## config.mk

```make
export PLATFORM = asap7
export DESIGN_NAME = multicycle_controller
export DESIGN_NICKNAME = d
export VERILOG_FILES = /design/src/rtl/multicycle_controller.sv
export SDC_FILE = /design/constraint.sdc
export NUM_CORES = 1
export LEC_CHECK = 0
export BUFFER_PORTS_ARGS = -buffer_cell BUFx2_ASAP7_75t_R
export CAP_MARGIN = 25
export CORE_AREA = 3 3 8 8.2
export CORNER = BC
export CTS_CLUSTER_DIAMETER = 25
export CTS_CLUSTER_SIZE = 14
export DETAILED_ROUTE_END_ITERATION = 8
export DIE_AREA = 0 0 11 11.2
export GPL_TIMING_DRIVEN = 0
export PLACE_DENSITY = 0.9
export RECOVER_POWER = 100
export SLEW_MARGIN = 25
export SYNTH_ARGS = -nofsm -noshare
export SYNTH_HDL_FRONTEND = slang
export SYNTH_SLANG_ARGS = --single-unit
```

## constraint.sdc

```tcl
# times in ps, capacitances in fF
create_clock -name clk -period 286 [get_ports clk]
set_clock_uncertainty 5 [all_clocks]
set_input_delay 71.5 -clock clk [delete_from_list [all_inputs] [get_ports clk]]
set_output_delay 71.5 -clock clk [all_outputs]
set_load 5 [all_outputs]
```

## src/rtl/multicycle_controller.sv

```systemverilog
// rtl/multicycle_controller.sv - multi-cycle FETCH/DECODE/EXEC/MEM/WB control unit
// Define CTRL_STACK_CHECK_EN to trap return-stack overflow/underflow into FAULT.
module multicycle_controller #(
  parameter int INSTR_W     = 19,
  parameter int STACK_DEPTH = 8
) (
  input  logic               clk,
  input  logic               reset,
  input  logic [INSTR_W-1:0] instr_in,
  input  logic               mem_ack,
  input  logic               alu_c,
  input  logic               alu_z,
  input  logic               shift_c,
  input  logic               shift_z,
  output logic               mem_req,
  output logic               mem_write,
  output logic               mem_addr_sel,
  output logic               ir_write,
  output logic               pc_write,
  output logic [1:0]         pc_mux,
  output logic               reg_write,
  output logic [1:0]         reg_write_mux,
  output logic               alu_in_mux,
  output logic               reg_B_mux,
  output logic               alu_use_carry,
  output logic [2:0]         alu_op,
  output logic               push,
  output logic               pop,
  output logic               flag_c,
  output logic               flag_z,
  output logic               halted,
  output logic               stack_err
);

  localparam int SP_W = $clog2(STACK_DEPTH) + 1;

  typedef enum logic [2:0] {
    S_IDLE, S_FETCH, S_DECODE, S_EXEC, S_MEM, S_WB, S_HALT, S_FAULT
  } state_t;

  state_t             r_state;
  state_t             w_next;
  logic [INSTR_W-1:0] r_ir;
  logic [SP_W-1:0]    r_sp;
  logic               r_c;
  logic               r_z;

  logic [4:0]      w_op;
  logic            w_is_arith;
  logic            w_is_mem;
  logic            w_is_branch;
  logic            w_is_shift;
  logic            w_is_jsb;
  logic            w_is_ret;
  logic            w_is_halt;
  logic            w_flag;
  logic            w_taken;
  logic            w_stack_fault;
  logic [SP_W-1:0] w_sp_inc;
  logic [SP_W-1:0] w_sp_dec;
  logic            w_unused_bits;

  assign w_op        = r_ir[INSTR_W-1 -: 5];
  assign w_is_arith  = ~w_op[4];
  assign w_is_mem    = (w_op[4:2] == 3'b100);
  assign w_is_branch = (w_op[4:2] == 3'b101);
  assign w_is_shift  = (w_op[4:2] == 3'b110);
  assign w_is_jsb    = (w_op == 5'b11101);
  assign w_is_ret    = (w_op == 5'b11110);
  assign w_is_halt   = (w_op == 5'b11111);
  assign w_flag      = w_op[1] ? r_c : r_z;
  assign w_taken     = w_op[0] ? ~w_flag : w_flag;

`ifdef CTRL_STACK_CHECK_EN
  assign w_sp_inc      = r_sp + SP_W'(1);
  assign w_sp_dec      = r_sp - SP_W'(1);
  assign w_stack_fault = (w_is_jsb && (r_sp == SP_W'(STACK_DEPTH))) ||
                         (w_is_ret && (r_sp == '0));
`else
  // Unchecked stack: the pointer stays inside 0..STACK_DEPTH-1 and wraps.
  assign w_sp_inc      = {1'b0, r_sp[SP_W-2:0] + (SP_W-1)'(1)};
  assign w_sp_dec      = {1'b0, r_sp[SP_W-2:0] - (SP_W-1)'(1)};
  assign w_stack_fault = 1'b0;
`endif

  assign w_unused_bits = ^{r_ir[INSTR_W-6:0], r_sp};
  assign flag_c        = r_c;
  assign flag_z        = r_z;

  always_ff @(posedge clk or negedge reset) begin
    if (!reset) r_state <= S_IDLE;
    else        r_state <= w_next;
  end

  always_ff @(posedge clk or negedge reset) begin
    if (!reset) begin
      r_ir <= '0;
      r_sp <= '0;
      r_c  <= 1'b0;
      r_z  <= 1'b0;
    end else begin
      if (ir_write) r_ir <= instr_in;
      if (r_state == S_EXEC) begin
        if (w_is_arith) begin
          r_c <= alu_c;
          r_z <= alu_z;
        end else if (w_is_shift) begin
          r_c <= shift_c;
          r_z <= shift_z;
        end
      end
      if (push)     r_sp <= w_sp_inc;
      else if (pop) r_sp <= w_sp_dec;
    end
  end

  always_comb begin
    w_next        = r_state;
    mem_req       = 1'b0;
    mem_write     = 1'b0;
    mem_addr_sel  = 1'b0;
    ir_write      = 1'b0;
    pc_write      = 1'b0;
    pc_mux        = 2'b00;
    reg_write     = 1'b0;
    reg_write_mux = 2'b00;
    alu_in_mux    = 1'b0;
    reg_B_mux     = 1'b0;
    alu_use_carry = 1'b0;
    alu_op        = 3'b000;
    push          = 1'b0;
    pop           = 1'b0;
    halted        = 1'b0;
    stack_err     = 1'b0;
    case (r_state)
      S_IDLE:   w_next = S_FETCH;
      S_FETCH: begin
        mem_req = 1'b1;
        if (mem_ack) begin
          ir_write = 1'b1;
          pc_write = 1'b1;
          w_next   = S_DECODE;
        end
      end
      S_DECODE: w_next = S_EXEC;
      S_EXEC: begin
        if (w_is_arith) begin
          alu_op        = w_op[2:0];
          alu_use_carry = w_op[0];
          alu_in_mux    = w_op[3];
          w_next        = S_WB;
        end else if (w_is_shift) begin
          w_next = S_WB;
        end else if (w_is_mem) begin
          reg_B_mux  = 1'b1;
          alu_in_mux = 1'b1;
          w_next     = S_MEM;
        end else if (w_is_branch) begin
          pc_write = w_taken;
          pc_mux   = w_taken ? 2'b01 : 2'b00;
          w_next   = S_FETCH;
        end else if (w_is_halt) begin
          w_next = S_HALT;
        end else if (w_stack_fault) begin
          w_next = S_FAULT;
        end else if (w_is_ret) begin
          pop      = 1'b1;
          pc_write = 1'b1;
          pc_mux   = 2'b11;
          w_next   = S_FETCH;
        end else begin
          pc_write = 1'b1;
          pc_mux   = 2'b10;
          push     = w_is_jsb;
          w_next   = S_FETCH;
        end
      end
      S_MEM: begin
        mem_req      = 1'b1;
        mem_addr_sel = 1'b1;
        mem_write    = w_op[0];
        if (mem_ack) w_next = w_op[0] ? S_FETCH : S_WB;
      end
      S_WB: begin
        reg_write     = 1'b1;
        reg_write_mux = w_is_arith ? 2'b00 : (w_is_shift ? 2'b01 : 2'b10);
        w_next        = S_FETCH;
      end
      S_HALT:   halted    = 1'b1;
      S_FAULT:  stack_err = 1'b1;
      default:  w_next    = S_IDLE;
    endcase
  end

endmodule
```

==> impl_metrics.json <==
{
  "cts.clk_slew.worst_paths_ps": 15,
  "synth.distinct_cells": 25,
  "dp.cells": 173,
  "slowest_delay_ps": 44,
  "crit_path_start_kind": "register",
  "nNetsFinal": 169,
  "clock_sinks": 10,
  "crit_slowest_cell": "DFFASRHQNx1",
  "finalSetupViolCount": 0,
  "path_cells": "BUFx6f > INVx2 > AND3x1 > BUFx6f > AND2x2 > AO221x2 > BUFx2",
  "start_util_pct": 48.4,
  "drc": 0,
  "post-route-period-util_pct": 97.0,
  "cp_max_fo": 10,
  "slew_headroom_pct": 85.3,
  "cts_buffer_depth": 2,
  "holdCritPathClass": "in2async",
  "clk_latency_ps": 29,
  "synth.avg_cell_area_sq_um": 0.123,
  "grt_pass1_wl_um": 492,
  "rsz0062_at_grt": "false",
  "power_density_nw_per_um2": 30500,
  "drv_cap": 0,
  "hold_buffers": 0,
  "status": "complete, no violations",
  "synth_warnings": 1,
  "final_cell_mix": "BUFx2, AND2x2, AND3x1",
  "die_w_um": 11,
  "hold_viol": 0,
  "htreeDepth": 1,
  "fp.dieH_um": 11.2,
  "syn_inst": 95,
  "drive_gt1_share_pct": 53.5,
  "post-route-min-period_ps": 277,
  "io_pins": 48,
  "wirelength_um": 313,
  "irDropWorstVdd_mv": 9.68,
  "coreArea_sq_um": 24.1,
  "holdWs_ps": 35.7,
  "cts-root-buf": "BUFx2",
  "first_iter_violations": 12,
  "ys_seq_area_share_pct": 32.5,
  "setup-tns-final_ps": 0,
  "vias": 1003,
  "num_rows": 18,
  "cp.arrival_ps": 201,
  "wl_per_cell_um": 1.76,
  "crit_buf_inv": 4,
  "worst_slew_pin_slew_ps": 47.2,
  "critPathKind": "reg2out",
  "vias_per_cell": 5.63,
  "drv_slew": 0,
  "cts_made_buffers": 3,
  "cts_tree": "built",
  "ys_ff_latch": 10,
  "synth_area_sq_um": 11.7,
  "grt-ovfl-total": 0,
  "antenna_cells": 0,
  "final_common_cell": "BUFx2",
  "hpwl_um": 279,
  "power_uw": 482,
  "dieArea_sq_um": 123,
  "place_congestion": 0.518,
  "grt_usage_pct": 3.17,
  "cp_top_family": "buffers and inverters",
  "ant_nets": 0,
  "io_buffer_count": 33,
  "power.leakage_uw": 0.00879,
  "worstPathRequired_ps": 210,
  "dr.pass1.iters": 3,
  "final_cells": 178,
  "timing.fmax_ghz": 3.61,
  "cp_common_cell": "BUFx6f",
  "grt_pass1_vias": 980,
  "area_growth_pct": 35.3,
  "cp-end-kind": "output port",
  "grt_max_degree": 11
}
## synth_stat cells, drive strengths merged
library cell | count | area [sq um]
INV | 14 | 0.773
AND4 | 1 | 0.102
AO21 | 16 | 1.49
NOR2 | 2 | 0.175
OR4 | 2 | 0.233
AO221 | 1 | 0.160
OR5 | 1 | 0.117
DFFASRHQN | 10 | 3.79
AND2 | 15 | 1.43
NAND2 | 3 | 0.262
OA21 | 4 | 0.408
BUF | 5 | 0.583
AOI211 | 3 | 0.525
AND3 | 13 | 1.14
OAI21 | 2 | 0.233
OR3 | 2 | 0.219
TIEHI | 1 | 0.0437
## layout make-up
class / count / area (sq um)
Sequential cell: 10 / 3.79
Clock buffer: 4 / 0.394
Fill cell: 157 / 8.34
Buffer: 5 / 0.510
Tie cell: 10 / 0.437
Multi-Input combinational cell: 65 / 6.37
Inverter: 14 / 0.773
Timing Repair Buffer: 34 / 2.48
Tap cell: 36 / 1.05
## cell families (layout without fill, tap and decap cells)
kind of cell / after synthesis / after routing / share of synthesized area (%)
other: 1 / 10 / 0.375
and+or+nand+nor: 39 / 39 / 31.5
buffers and inverters: 19 / 57 / 11.6
DFF: 10 / 10 / 32.5
AOI/OAI and AO/OA: 26 / 26 / 24.1
## state kept, by name, indices dropped and copies added (netlist names)
signal   cells
r_state      3
r_ir         5
flag_z       1
flag_c       1
## final timing paths
check	from	to	slack, ps	cells past startpoint
worst min-delay path	reset	r_state[2]$_DFFE_PN0P_	36	1
min in group clk	instr_in[16]	r_ir[16]$_DFFE_PN0P_	51	2
worst max-delay path	r_state[0]$_DFFE_PN0P_	pc_write	9	7
max in group asynchronous	reset	flag_c$_DFFE_PN0P_	229	1
worst min register to register	r_state[1]$_DFFE_PN0P_	r_state[1]$_DFFE_PN0P_	56	2
worst max register to register	r_state[2]$_DFFE_PN0P_	r_ir[15]$_DFFE_PN0P_	109	5
## through the flow
stage          util [%]  worst slack [ps]  instance area (sq um)
2_1_floorplan         -              41.9                   12.1
3_3_place_gp       64.3              23.6                   15.5
3_5_place_dp       64.3              22.8                   15.5
4_1_cts            65.9              2.02                   15.9
5_1_grt            65.5              3.37                   15.8
6_report           65.5              8.66                   15.8
## where the power goes
| group | switching, uW | internal (uW) |
|---|---|---|
| clock network | 18.8 | 29.7 |
| logic | 176 | 143 |
| registers | 26.9 | 88.7 |
## metal layers
layer	wire length, um	share of wire (%)	vias to the layer above	track usage (%)
M4	43	14	17	1.99
M2	96	31	524	5.61
M6	0	0	0	0
M5	33	11	0	2.64
M1	-	-	403	-
M7	0	0	-	0
M3	140	45	59	5.56
## repair_timing
item | CTS | global route
endpoints found under the setup margin | 0 | 2
endpoints found under the hold margin | 0 | 0
setup buffers | 0 | 1
gates resized for setup | 0 | 0
No activity file was read; power rests on OpenSTA's default activity.
